File: config.mk
export PLATFORM = asap7
export DESIGN_NAME = a2n_link_rx_multi
export DESIGN_NICKNAME = d
export VERILOG_FILES = /design/src/rtl/a2n_link_pkg.sv /design/src/rtl/a2n_ch_deser.sv /design/src/rtl/a2n_link_rx_multi.sv
export SDC_FILE = /design/constraint.sdc
export NUM_CORES = 1
export LEC_CHECK = 0
export ABC_AREA = 1
export BUFFER_PORTS_ARGS = -buffer_cell BUFx2_ASAP7_75t_R
export CAP_MARGIN = 20
export CORE_ASPECT_RATIO = 2
export CORE_MARGIN = 1
export CORE_UTILIZATION = 40
export CORNER = TC
export CTS_CLUSTER_SIZE = 10
export DETAILED_ROUTE_END_ITERATION = 16
export PLACE_DENSITY_LB_ADDON = 0.08
export SETUP_SLACK_MARGIN = 10.0
export SYNTH_ARGS = -nofsm -noshare
export SYNTH_HDL_FRONTEND = slang
export SYNTH_SLANG_ARGS = --single-unit
export TNS_END_PERCENT = 50
File: constraint.sdc
# times in ps, capacitances in fF
create_clock -name SYSCLK -period 435 [get_ports SYSCLK]
set_clock_uncertainty 10 [all_clocks]
set_input_delay 21.75 -clock SYSCLK [delete_from_list [all_inputs] [get_ports SYSCLK]]
set_output_delay 21.75 -clock SYSCLK [all_outputs]
set_load 0.5 [all_outputs]
File: src/rtl/a2n_link_pkg.sv
// a2n_link_pkg: shared types and frame-length constants for the A2N multi-channel receiver.
// Optional feature macro: A2N_PARITY_EN (adds one even-parity bit per word).
`default_nettype none

package a2n_link_pkg;

    typedef enum logic [0:0] {
        ST_IDLE  = 1'b0,
        ST_SHIFT = 1'b1
    } deser_state_t;

    localparam int DEF_WORD_W = 16;

`ifdef A2N_PARITY_EN
    localparam int PARITY_BITS = 1;
`else
    localparam int PARITY_BITS = 0;
`endif

    function automatic int frame_len(input int word_w);
        return word_w + PARITY_BITS;
    endfunction

endpackage

`default_nettype wire

File: src/rtl/a2n_ch_deser.sv
// a2n_ch_deser: one A2N lane -- serial-to-word FSM, word FIFO and per-lane sticky error flags.
// Optional feature macro: A2N_PARITY_EN.
`default_nettype none

module a2n_ch_deser
    import a2n_link_pkg::*;
#(
    parameter int WORD_W     = DEF_WORD_W,
    parameter int FIFO_DEPTH = 4
) (
    input  logic              clk,
    input  logic              rst,
    input  logic              valid,
    input  logic              data,
    input  logic              en,
    input  logic              pop,
    input  logic              status_clr,
    output logic              empty,
    output logic [WORD_W-1:0] head,
    output logic              frame_err,
    output logic              ovf_err,
    output logic              par_err
);

    localparam int FRAME_LEN = frame_len(WORD_W);
    localparam int CNT_W     = $clog2(FRAME_LEN);
    localparam int SH_W      = WORD_W - 1 + PARITY_BITS;
    localparam int AW        = $clog2(FIFO_DEPTH);
    localparam logic [CNT_W-1:0] LAST_CNT = CNT_W'(FRAME_LEN - 1);

    deser_state_t      state;
    logic [CNT_W-1:0]  cnt;
    logic [SH_W-1:0]   shreg;
    logic [WORD_W-1:0] done_word;
    logic              done_push;

    logic              take;
    logic              last;
    logic              frame_set;
    logic              word_ok;
    logic [WORD_W-1:0] word;

    assign take      = valid && en;
    assign last      = take && (state == ST_SHIFT) && (cnt == LAST_CNT);
    assign frame_set = (state == ST_SHIFT) && en && !valid;

`ifdef A2N_PARITY_EN
    // The parity bit is the current pin value; the word is already fully shifted in.
    assign word    = shreg;
    assign word_ok = !(^{shreg, data});

    always_ff @(posedge clk or posedge rst) begin
        if (rst) begin
            par_err <= 1'b0;
        end else begin
            par_err <= (par_err && !status_clr) || (last && !word_ok);
        end
    end
`else
    assign word    = {shreg, data};
    assign word_ok = 1'b1;
    assign par_err = 1'b0;
`endif

    always_ff @(posedge clk or posedge rst) begin
        if (rst) begin
            state     <= ST_IDLE;
            cnt       <= '0;
            shreg     <= '0;
            done_word <= '0;
            done_push <= 1'b0;
            frame_err <= 1'b0;
        end else begin
            done_push <= last && word_ok;
            if (last) begin
                done_word <= word;
            end
            if (take) begin
                shreg <= {shreg[SH_W-2:0], data};
            end
            frame_err <= (frame_err && !status_clr) || frame_set;
            case (state)
                ST_IDLE: begin
                    if (take) begin
                        cnt   <= CNT_W'(1);
                        state <= ST_SHIFT;
                    end
                end
                ST_SHIFT: begin
                    // Completion returns to IDLE with cnt=0 so a still-high VALID starts the next word.
                    if (!take || last) begin
                        cnt   <= '0;
                        state <= ST_IDLE;
                    end else begin
                        cnt <= cnt + 1'b1;
                    end
                end
                default: begin
                    cnt   <= '0;
                    state <= ST_IDLE;
                end
            endcase
        end
    end

    logic [WORD_W-1:0] mem [FIFO_DEPTH];
    logic [AW:0]       wptr;
    logic [AW:0]       rptr;
    logic              full;
    logic              wr;

    assign empty = (wptr == rptr);
    assign full  = ((wptr - rptr) == (AW+1)'(FIFO_DEPTH));
    assign wr    = done_push && (!full || pop);
    assign head  = mem[rptr[AW-1:0]];

    always_ff @(posedge clk) begin
        if (wr) begin
            mem[wptr[AW-1:0]] <= done_word;
        end
    end

    always_ff @(posedge clk or posedge rst) begin
        if (rst) begin
            wptr    <= '0;
            rptr    <= '0;
            ovf_err <= 1'b0;
        end else begin
            if (wr) begin
                wptr <= wptr + 1'b1;
            end
            if (pop) begin
                rptr <= rptr + 1'b1;
            end
            ovf_err <= (ovf_err && !status_clr) || (done_push && full && !pop);
        end
    end

endmodule

`default_nettype wire

File: src/rtl/a2n_link_rx_multi.sv
// a2n_link_rx_multi: N-lane A2N receiver merging per-lane word FIFOs round-robin into one tagged stream.
// Optional feature macro: A2N_PARITY_EN.
`default_nettype none

module a2n_link_rx_multi
    import a2n_link_pkg::*;
#(
    parameter int NUM_CH     = 2,
    parameter int WORD_W     = DEF_WORD_W,
    parameter int FIFO_DEPTH = 4,
    parameter int CH_W       = (NUM_CH > 1) ? $clog2(NUM_CH) : 1
) (
    input  logic              SYSCLK,
    input  logic              SYSRESET,
    input  logic [NUM_CH-1:0] A2N_VALID,
    input  logic [NUM_CH-1:0] A2N_DATA,
    input  logic [NUM_CH-1:0] CH_EN,
    output logic              OUT_VALID,
    input  logic              OUT_READY,
    output logic [WORD_W-1:0] OUT_DATA,
    output logic [CH_W-1:0]   OUT_CH,
    input  logic              STATUS_CLR,
    output logic [NUM_CH-1:0] FRAME_ERR,
    output logic [NUM_CH-1:0] OVF_ERR,
    output logic [NUM_CH-1:0] PAR_ERR
);

    logic [NUM_CH-1:0] empty;
    logic [NUM_CH-1:0] pop;
    logic [WORD_W-1:0] head [NUM_CH];

    for (genvar g = 0; g < NUM_CH; g++) begin : g_ch
        a2n_ch_deser #(
            .WORD_W     (WORD_W),
            .FIFO_DEPTH (FIFO_DEPTH)
        ) u_deser (
            .clk        (SYSCLK),
            .rst        (SYSRESET),
            .valid      (A2N_VALID[g]),
            .data       (A2N_DATA[g]),
            .en         (CH_EN[g]),
            .pop        (pop[g]),
            .status_clr (STATUS_CLR),
            .empty      (empty[g]),
            .head       (head[g]),
            .frame_err  (FRAME_ERR[g]),
            .ovf_err    (OVF_ERR[g]),
            .par_err    (PAR_ERR[g])
        );
    end

    logic [CH_W-1:0] rr_ptr;
    logic [CH_W-1:0] win;
    logic            found;
    logic            load;
    logic            grant;
    int              idx;

    // rr_ptr holds the first lane to consider: one past the last granted lane.
    always_comb begin
        found = 1'b0;
        win   = '0;
        idx   = 0;
        for (int i = 0; i < NUM_CH; i++) begin
            idx = int'(rr_ptr) + i;
            if (idx >= NUM_CH) begin
                idx = idx - NUM_CH;
            end
            if (!found && !empty[idx]) begin
                found = 1'b1;
                win   = CH_W'(idx);
            end
        end
    end

    assign load  = !OUT_VALID || OUT_READY;
    assign grant = load && found;

    always_comb begin
        pop = '0;
        for (int i = 0; i < NUM_CH; i++) begin
            pop[i] = grant && (int'(win) == i);
        end
    end

    always_ff @(posedge SYSCLK or posedge SYSRESET) begin
        if (SYSRESET) begin
            OUT_VALID <= 1'b0;
            OUT_DATA  <= '0;
            OUT_CH    <= '0;
            rr_ptr    <= '0;
        end else if (load) begin
            OUT_VALID <= found;
            if (found) begin
                OUT_DATA <= head[win];
                OUT_CH   <= win;
                rr_ptr   <= (int'(win) == NUM_CH - 1) ? '0 : win + 1'b1;
            end
        end
    end

endmodule

`default_nettype wire

==> flow_summary_export.csv, run 1 <==
group,metric,value,unit
worst_setup_path,critPathCaptureType,"flop",
flow_run,max_cap_violations,0,
worst_setup_path,crit_required,509,ps
floorplanning,fp.dieArea,553,um^2
pwr,power.share.sequential,35.5,%
final_layout,syn2layout_area_growth,13.6,%
placement,place_inst,1662,
route,drt_iter0_markers,200,
worst_setup_path,cp_slowest_cell,"DFFASRHQNx1",
worst_setup_path,worst-path-stages,9,
sta,worst_pin_slew,202,ps
floorplanning,start_util,40.6,%
route,num_vias,11800,
status,status,"finished clean",
worst_setup_path,critPathLaunchType,"flop",
global_route,grt_max_degree,66,
cts,cts_buffer_depth,3,
synth,yosysTopAreaCellShare,22.5,%
cts,cts_tree,"built",
sta,fin_crit,406,ps
pwr,netSwitchingPower,0.617,mW
sta,maxSlewViolCount,0,
floorplanning,rows,111,
cts,cts_max_level,1,
worst_setup_path,slowest_delay,78,ps
cts,clkTransAtPathRegs,12,ps
sta,grt_setup_unrepaired,"no",
worst_setup_path,critPathBufInv,2,
synth,syn_area_per_cell,0.137,um^2
synth,synth_top_area_cell,"DFFASRHQNx1",
placement,io_buffers,31,
pwr,p_leak,166,nW
worst_setup_path,crit_fanout,38,
placement,dp.final_hpwl,2890,um
pwr,swShare,31.9,%
pwr,p_per_area,9280,mW/mm^2
pwr,p_total,1.93,mW
synth,yosysSeqAreaShare,42.9,%
synth,syn_inst,1341,
final_layout,nets,1523,
placement,place_area,195,um^2
cts,cts_setup_buffers,0,
worst_setup_path,r2r_cells,9,
sta,relSlewSlack,37.0,%
route,wire_per_inst,2.45,um
synth,async_flop_share,46.0,%
global_route,grt_pass1_wl,6420,um
route,m2_length,1450,um
route,drc_errors,0,
hold_path,hold_path.class,"in -> async",
sta,setup_viol_count_final,0,
cts,clkSinkCount,237,
cts,root_buffer,"BUFx8",
route,wl,4290,um
global_route,grt_overflow,0,
synth,syn_area,183,um^2
synth,yosysUniqueCellTypes,33,
pwr,p_clk_share,37.7,%
floorplanning,die_y,32.3,um
route,wl_m4,189,um
pwr,vdd_drop_max,3.68,mV
route,m3_length,2590,um
floorplanning,core,452,um^2
worst_setup_path,path_class,"reg -> reg",
worst_setup_path,path_cells,"XNOR2x2 -> NAND2x1 -> OAI21x1 -> NAND3x1 -> BUFx3 -> AOI21x1 -> BUFx6f -> NAND3x1 -> NAND2x1",
route,vias_per_cell,6.71,
placement,gp_congestion,0.549,
synth,synthTopCellsByArea,"DFFASRHQNx1, DFFHQNx1, NAND3x1",
pwr,combinationalPowerShare,26.9,%
final_layout,fin_area,208,um^2
worst_setup_path,cp_top_family,"buffers and inverters",
route,ant_nets,0,
synth,synth-seq-cells,237,
final_layout,drive_above_1_share,14.7,%
sta,tns,0,ps
global_route,grt.total_usage,9.35,%
cts,clock_latency,98,ps
final_layout,fin_cells,1754,
cts,holdBufCountCts,44,
final_layout,utilization,46.1,%
sta,post-route-period-util,93.4,%
worst_setup_path,cp_data_arrival_time,480,ps
synth,synth_ff_type,"DFFHQNx1",
pwr,p_int,1.31,mW
sta,hold_violations,0,
synth,yosysWarnings,1,
floorplanning,ios,34,
cts,cts_buffers,27,
final_layout,diodes,0,
final_layout,n_fill_cell,2384,
global_route,grt_pass1_vias,11000,
sta,fmax,2460,MHz
floorplanning,dieWidth,17.1,um
route,dr.pass1.iters,5,
-- power groups by stage --
stage	Sequential, mW	Combinational, mW	Clock (mW)
CTS	0.686	0.522	0.737
floorplan	0.689	0.420	0
global route	0.688	0.545	0.758
detailed placement	0.700	0.513	0
global placement	0.700	0.512	0
finish	0.686	0.519	0.728
-- logic make-up (layout without fill, tap and decap cells) --
family,count (synthesis),in the layout,share of synthesized area (%)
other cells,2,111,0.0477
compound gates,371,371,21.8
flops,237,237,42.9
simple gates,395,395,24.1
buf+inv,316,398,9.35
xor+xnor,20,20,1.77
-- registers in the layout (all words and copies together) (netlist names), 2 cells and up --
name / count
g_ch.u_deser.mem: 128
g_ch.u_deser.done_word: 32
g_ch.u_deser.shreg: 30
OUT_DATA: 16
g_ch.u_deser.cnt: 8
g_ch.u_deser.rptr: 6
g_ch.u_deser.wptr: 6
g_ch.u_deser.done_push: 2
g_ch.u_deser.frame_err: 2
g_ch.u_deser.ovf_err: 2
g_ch.u_deser.state: 2
-- worst paths after layout --
kind	startpoint	end	slack, ps
setup / recovery	g_ch[0].u_deser.rptr[1]	g_ch[1].u_deser.mem[2][10]	29
hold / removal	SYSRESET	OUT_DATA[4]	4
setup reg to reg	g_ch[0].u_deser.rptr[1]	g_ch[1].u_deser.mem[2][10]	29
hold reg to reg	g_ch[1].u_deser.shreg[14]	g_ch[1].u_deser.shreg[14]	50
max in group asynchronous	SYSRESET	OUT_CH	329
min in group SYSCLK	A2N_DATA[1]	g_ch[1].u_deser.done_word[0]	6
-- synthesized netlist by cell type, types with 8 or more instances --
master and count:
INVx1 221, NAND2x1 142, OAI21x1 140, AO21x1 133
NAND3x1 129, DFFHQNx1 128, DFFASRHQNx1 109, BUFx2 75
NOR2x1 65, AOI21x1 50, AND3x1 31, OA21x2 17
BUFx3 16, XOR2x2 13, AND2x2 11, OR3x1 11
AOI22x1 9, OAI22x1 8
-- layout by cell type (no fill, tap or decap), types with 3 or more instances in the layout --
master and instances:
AOI22x1 9, AND3x1 31, BUFx3 43, DFFASRHQNx1 109
BUFx8 4, OAI22x1 8, BUFx16f 24, AOI21x1 50
NAND3x1 129, DFFHQNx1 128, XNOR2x2 5, OR3x1 11
BUFx2 93, BUFx6f 8, NOR2x1 65, NAND2x1 142
OAI21x1 140, OR4x1 3, AO32x1 4, INVx1 220
AND2x2 11, TIEHIx1 109, XOR2x2 13, OA21x2 17
AO21x1 133, AO221x1 7
-- tightest hold or removal path: stages --
cell   delay [ps]
BUFx2          15
BUFx2          17
BUFx2          17
BUFx2          17
BUFx2          17
BUFx2          19
INVx3          12
-- metrics by stage --
step	setup WS (ps)	hold slack, ps
2_1_floorplan	80.5	19.6
5_1_grt	23.5	2.27
3_3_place_gp	52.0	39.6
3_5_place_dp	49.3	39.4
4_1_cts	46.7	1.80
6_report	28.7	3.73
-- area by class of cell --
type | count | area, um^2 | share of cell area, %
tie | 111 | 4.86 | 2.33
inverter | 222 | 9.75 | 4.68
multi-input combinational | 786 | 87.5 | 42.0
tap | 222 | 6.47 | 3.11
clock inverter | 1 | 0.146 | 0.0700
timing repair buffer | 128 | 11.1 | 5.35
clock buffer | 47 | 9.81 | 4.71
sequential | 237 | 78.6 | 37.8
-- layer usage --
layer / GRT usage (%) / up-vias / share of wire (%)
M5: 1.38 / 0 / 1.4
M3: 23.8 / 306 / 60
M4: 1.24 / 52 / 4.4
M7: 0 / - / 0
M1: - / 4544 / -
M6: 0 / 0 / 0
M2: 17.9 / 6864 / 34
Power figures use the tool's default switching activity.
==> inputs of run 2 (changes only) <==
- SYNTH_HIERARCHICAL: default -> 1
- SYNTH_MINIMUM_KEEP_SIZE: default -> 0
==> run 2 against run 1 <==
Critical path depth is 4 higher; setup slack worse by 3.0 ps; first-iteration DRC count is 51% lower; power is 9.3% higher; sequential power is 0.6% lower; final cell count is 6.2% higher; die area is 7.5% higher; non-clock buffer count is 6 higher; clock power is 1% lower; count of clock-buffer cells in the layout is 1 lower.
==> flow_summary_export.csv, run 2 <==
group,metric,value,unit
cts,clock_latency,94,ps
route,dr.pass1.iters,4,
worst_setup_path,critPathCaptureType,"flop",
final_layout,utilization,45.2,%
sta,holdWs,3.16,ps
placement,gp_congestion,0.559,
final_layout,largest_reg_flops,128,
sta,hold_violations,0,
synth,syn_inst,1434,
sta,fmax,2440,MHz
sta,post-route-period-util,94.1,%
sta,fin_crit,409,ps
placement,io_buffers,31,
global_route,grt_max_degree,46,
synth,synth_common_cells,"INVx1, AO21x1, NAND2x1, OAI21x1, DFFHQNx1",
synth,yosysTopAreaCellShare,20.8,%
sta,relSlewSlack,29.5,%
final_layout,syn2layout_area_growth,12.1,%
final_layout,nets,1623,
pwr,combinationalPowerShare,33.7,%
pwr,p_per_area,9490,mW/mm^2
final_layout,fin_cells,1862,
placement,dpl_worst_slack,12.9,ps
pwr,swShare,34.4,%
route,wl,4300,um
sta,maxSlewViolCount,0,
pwr,p_clk_share,34.0,%
synth,synth_top_area_cell,"DFFASRHQNx1",
global_route,grt_pass1_wl,6590,um
final_layout,n_fill_cell,2539,
global_route,grt_overflow,0,
route,vias_per_cell,6.45,
cts,cts_max_level,1,
synth,yosysWarnings,34,
synth,yosysUniqueCellTypes,35,
cts,cts_buffers,27,
pwr,p_int,1.39,mW
sta,setup_viol_count_final,0,
sta,grt_setup_unrepaired,"no",
pwr,netSwitchingPower,0.726,mW
synth,synth-seq-cells,237,
global_route,grt_pass1_vias,11800,
route,drc_errors,0,
floorplanning,ios,34,
route,ant_nets,0,
route,num_vias,12000,
floorplanning,core,492,um^2
hold_path,hold_path.class,"in -> reg",
floorplanning,die_y,33.5,um
pwr,power.share.sequential,32.3,%
cts,clkTransAtPathRegs,12,ps
pwr,vdd_drop_max,4.59,mV
worst_setup_path,crit_required,501,ps
floorplanning,rows,116,
route,wire_per_inst,2.31,um
final_layout,mostFrequentLayoutCell,"INVx1",
pwr,p_leak,180,nW
synth,yosysSeqAreaShare,39.6,%
cts,cts_tree,"built",
cts,cts_buffer_depth,3,
worst_setup_path,cp_data_arrival_time,475,ps
worst_setup_path,critPathLaunchType,"flop",
synth,yosysMostFrequentCell,"INVx1",
placement,dp.final_hpwl,2980,um
floorplanning,fp.dieArea,595,um^2
worst_setup_path,crit_fanout,14,
cts,clkSinkCount,237,
floorplanning,dieWidth,17.8,um
sta,worst_pin_slew,226,ps
floorplanning,start_util,40.3,%
final_layout,diodes,0,
synth,synth_ff_type,"DFFHQNx1",
synth,synthTopCellsByArea,"DFFASRHQNx1, DFFHQNx1, OAI21x1",
synth,syn_area,198,um^2
route,drt_iter0_markers,98,
sta,worst_slack,25.7,ps
status,status,"finished clean",
placement,place_inst,1774,
final_layout,final_cell_mix,"INVx1, AO21x1, OAI21x1, NAND2x1, DFFHQNx1",
flow_run,max_cap_violations,0,
global_route,grt.total_usage,8.81,%
final_layout,drive_above_1_share,19.6,%
cts,root_buffer,"BUFx8",
synth,syn_area_per_cell,0.138,um^2
worst_setup_path,path_class,"reg -> reg",
synth,async_flop_share,46.0,%
-- run 2: changes by cell type after synthesis, moves of 23 or more --
| cell | delta |
|---|---|
| NAND2x2 | +38 |
| OAI21x1 | +25 |
| NAND3x2 | +34 |
| BUFx2 | -30 |
| NAND2x1 | +23 |
| AO21x1 | +33 |
| NAND3x1 | -35 |
-- run 2: area by class of cell --
| type | instances | area, um^2 | share of cell area [%] |
|---|---|---|---|
| Sequential cell | 237 | 78.6 | 35.3 |
| Timing Repair Buffer | 134 | 12.4 | 5.57 |
| Clock buffer | 46 | 9.74 | 4.38 |
| Tap cell | 232 | 6.77 | 3.04 |
| Tie cell | 111 | 4.86 | 2.18 |
| Inverter | 250 | 11.4 | 5.13 |
| Multi-Input combinational cell | 852 | 98.8 | 44.4 |
-- run 2: worst max-delay path: stages, from the launching register on --
cell and delay (ps):
DFFASRHQNx1 74, AND2x2 33, OAI21x1 17, NOR3x1 30, AND2x2 33, NOR2x2 20
NAND2x2 14, INVx2 17, NOR3x1 21, AOI21x1 23, BUFx6f 26, BUFx10 30
NAND3x1 16, NAND2x1 14
-- run 2: path summary, 6_finish.rpt --
path	cells past startpoint	end	slack, ps	from
setup / recovery	13	g_ch[0].u_deser/mem[0][7]	26	g_ch[1].u_deser/rptr[1]
hold / removal	6	g_ch[0].u_deser/ovf_err	3	STATUS_CLR
setup reg to reg	13	g_ch[0].u_deser/mem[0][7]	26	g_ch[1].u_deser/rptr[1]
hold reg to reg	1	g_ch[1].u_deser/shreg[14]	50	g_ch[1].u_deser/shreg[14]
max in group asynchronous	4	g_ch[1].u_deser/done_word[10]	349	SYSRESET
min in group asynchronous	4	g_ch[0].u_deser/wptr[1]	6	SYSRESET
-- run 2: metrics by stage --
| step | power, mW | TNS, ps | cell area (um^2) |
|---|---|---|---|
| after floorplan | 1.29 | -1104 | 203 |
| after global placement | 1.40 | 0 | 209 |
| after detailed placement | 1.40 | 0 | 209 |
| after CTS | 2.13 | 0 | 222 |
| after global routing | 2.19 | 0 | 223 |
| final | 2.11 | 0 | 223 |
-- run 2: logic make-up after synthesis --
family                    share of synthesized area, %
and+or+nand+nor                                   28.4
AOI/OAI and AO/OA                                 19.9
buffers and inverters                             10.6
DFF                                               39.6
xor gates and xnor gates                          1.39
other                                            0.110
-- run 2: power groups by stage --
stage / combinational [mW] / sequential (mW) / clock, mW
finish: 0.712 / 0.682 / 0.718
global route: 0.754 / 0.685 / 0.752
CTS: 0.717 / 0.683 / 0.729
detailed placement: 0.708 / 0.696 / 0
global placement: 0.708 / 0.696 / 0
floorplan: 0.607 / 0.688 / 0
-- run 2: per-layer routing --
| layer | wire length (um) | part of all wire (%) | vias up | GRT usage (%) |
|---|---|---|---|---|
| M1 | - | - | 4749 | - |
| M5 | 79 | 1.8 | 0 | 1.55 |
| M3 | 2630 | 61 | 289 | 22.4 |
| M7 | 0 | 0 | - | 0 |
| M6 | 0 | 0 | 0 | 0 |
| M2 | 1440 | 34 | 6901 | 16.9 |
| M4 | 142 | 3.3 | 62 | 0.923 |
-- run 2: repair_timing --
action | in CTS | in global routing
gates cloned | 0 | 2
endpoints found under the setup margin | 1 | 89
setup buffers | 1 | 2
pin swaps | 1 | 4
hold buffers | 37 | 0
gates resized for setup | 0 | 13
endpoints found under the hold margin | 160 | 0
==> inputs of run 3 (changes only) <==
- CELL_PAD_IN_SITES_DETAIL_PLACEMENT: default -> 1
- CELL_PAD_IN_SITES_GLOBAL_PLACEMENT: default -> 1
- CORE_ASPECT_RATIO: 2 -> 1.2
==> run 3 against run 2 <==
Final cell count shrank 1.8%; routed wire length grew 1.3%; utilization grew 0.46 points; first-iteration DRC count grew 83%; global-route usage is essentially flat; final area grew 1.3%; via count grew 1.6%; power grew 1.1%; critical path depth grew 3; worst hold slack gained 3.4 ps; maximum frequency shrank 1.7%; critical path type unchanged.
==> flow_summary_export.csv, run 3 (same netlist as run 2, synthesis figures left out) <==
group,metric,value,unit
global_route,grt.total_usage,8.79,%
worst_setup_path,path_class,"reg -> reg",
final_layout,drive_above_1_share,21.0,%
route,dr.pass1.iters,3,
floorplanning,rows,90,
cts,cts_max_level,1,
cts,clkSinkCount,237,
floorplanning,dieWidth,22.3,um
placement,gp_congestion,0.546,
placement,io_buffers,31,
cts,clock_latency,95,ps
hold_path,hold_path.class,"in -> async",
route,wire_per_inst,2.38,um
status,status,"finished clean",
placement,dp.final_hpwl,2850,um
worst_setup_path,worst-path-stages,16,
cts,cts_buffers,27,
sta,worst_pin_slew,231,ps
cts,clkTransAtPathRegs,11,ps
pwr,p_per_area,9470,mW/mm^2
global_route,grt_pass1_wl,6600,um
worst_setup_path,critPathCaptureType,"flop",
global_route,grt_max_degree,66,
final_layout,nets,1642,
cts,cts_buffer_depth,3,
route,drt_iter0_markers,179,
worst_setup_path,cp_slowest_cell,"DFFASRHQNx1",
floorplanning,ios,34,
sta,fmax,2400,MHz
final_layout,diodes,0,
worst_setup_path,crit_top_cell,"NAND2x2",
worst_setup_path,crit_fanout,32,
final_layout,mostFrequentLayoutCell,"INVx1",
pwr,vdd_drop_max,4.16,mV
worst_setup_path,path_cells,"INVx4 -> NAND2x2 -> OAI21x1 -> NOR3x1 -> AND2x2 -> NOR2x2 -> NAND2x2 -> INVx3 -> BUFx3 -> INVx1 -> NAND2x1 -> OAI21x1 -> BUFx3 -> BUFx16f -> NAND2x1 -> NAND2x2",
final_layout,largest_reg_flops,128,
route,m3_length,2440,um
floorplanning,core,493,um^2
worst_setup_path,slowest_delay,68,ps
floorplanning,start_util,40.2,%
global_route,grt_overflow,0,
sta,grt_setup_unrepaired,"yes",
worst_setup_path,critPathBufInv,6,
global_route,grt_pass1_vias,11900,
sta,maxSlewViolCount,0,
final_layout,final_cell_mix,"INVx1, AO21x1, OAI21x1, NAND2x1, DFFHQNx1",
worst_setup_path,r2r_slack,19,ps
pwr,p_leak,189,nW
floorplanning,die_y,26.4,um
route,drc_errors,0,
sta,fin_crit,416,ps
sta,hold_violations,0,
route,m2_length,1670,um
flow_run,max_cap_violations,0,
final_layout,syn2layout_area_growth,13.6,%
route,wl_m4,152,um
route,ant_nets,0,
floorplanning,fp.dieArea,590,um^2
cts,root_buffer,"BUFx8",
sta,post-route-period-util,95.7,%
worst_setup_path,critPathLaunchType,"flop",
route,vias_per_cell,6.66,
route,num_vias,12200,
sta,tns,0,ps
worst_setup_path,crit_required,502,ps
worst_setup_path,r2r_cells,16,
sta,relSlewSlack,27.7,%
cts,cts_tree,"built",
worst_setup_path,cp_top_family,"simple AND/OR/NAND/NOR gates",
sta,setup_viol_count_final,0,
worst_setup_path,cp_data_arrival_time,483,ps
pwr,p_total,2.13,mW
route,wl,4350,um
run 3: final timing paths:
path                                                start                           end
worst min register to register  g_ch[1].u_deser/shreg[14]     g_ch[1].u_deser/shreg[14]
worst max register to register    g_ch[1].u_deser/rptr[0]       g_ch[1].u_deser/wptr[1]
worst max-delay path              g_ch[1].u_deser/rptr[0]       g_ch[1].u_deser/wptr[1]
worst min-delay path                             SYSRESET       g_ch[1].u_deser/rptr[0]
max in group asynchronous                        SYSRESET       g_ch[1].u_deser/ovf_err
min in group SYSCLK                           A2N_DATA[1]  g_ch[1].u_deser/done_word[0]
run 3: cell type report:
class | instances | area [um^2]
well taps | 180 | 5.25
fillers | 3085 | 268
flip-flops and latches | 237 | 78.6
inverters | 250 | 11.4
multi-input cells | 852 | 99.8
repair buffers | 153 | 15.8
clock inverters | 1 | 0.0729
clock buffers | 45 | 9.54
tie cells | 111 | 4.86
run 3: worst register-to-register path, stage by stage, from the launching register on:
cell and delay [ps]:
DFFASRHQNx1 68, INVx4 14, NAND2x2 17, OAI21x1 19, NOR3x1 28, AND2x2 30, NOR2x2 16, NAND2x2 22
INVx3 10, BUFx3 21, INVx1 11, NAND2x1 11, OAI21x1 24, BUFx3 29, BUFx16f 30, NAND2x1 25
NAND2x2 15
run 3: per-layer routing:
metal	track usage (%)	share of wire [%]	vias up
M7	0	0	-
M6	0	0	0
M5	1.67	2.1	0
M4	1.18	3.5	69
M3	20.7	56	280
M2	18.6	38	7055
M1	-	-	4785
run 3: power breakdown:
part / internal [mW] / switching, mW
logic: 0.310 / 0.434
clock network: 0.439 / 0.270
registers: 0.645 / 0.0366
run 3: metrics by stage:
step                      worst slack, ps  instance area, um^2  cells  hold slack (ps)  utilization [%]
after floorplan                     -18.9                  203   1540             19.6                -
after global placement               20.6                  208   1714             38.9             42.1
after detailed placement             12.3                  208   1714             39.4             42.1
after CTS                            11.3                  220   1798             4.96             44.6
after global routing                 3.09                  225   1829             6.13             45.7
final                                18.8                  225   1829             6.56             45.7
run 3: repair_timing:
action | CTS | global route
hold buffers | 38 | 0
resized for setup | 0 | 10
hold endpoints to repair | 160 | 0
endpoints found under the setup margin | 0 | 92
setup buffers | 0 | 26
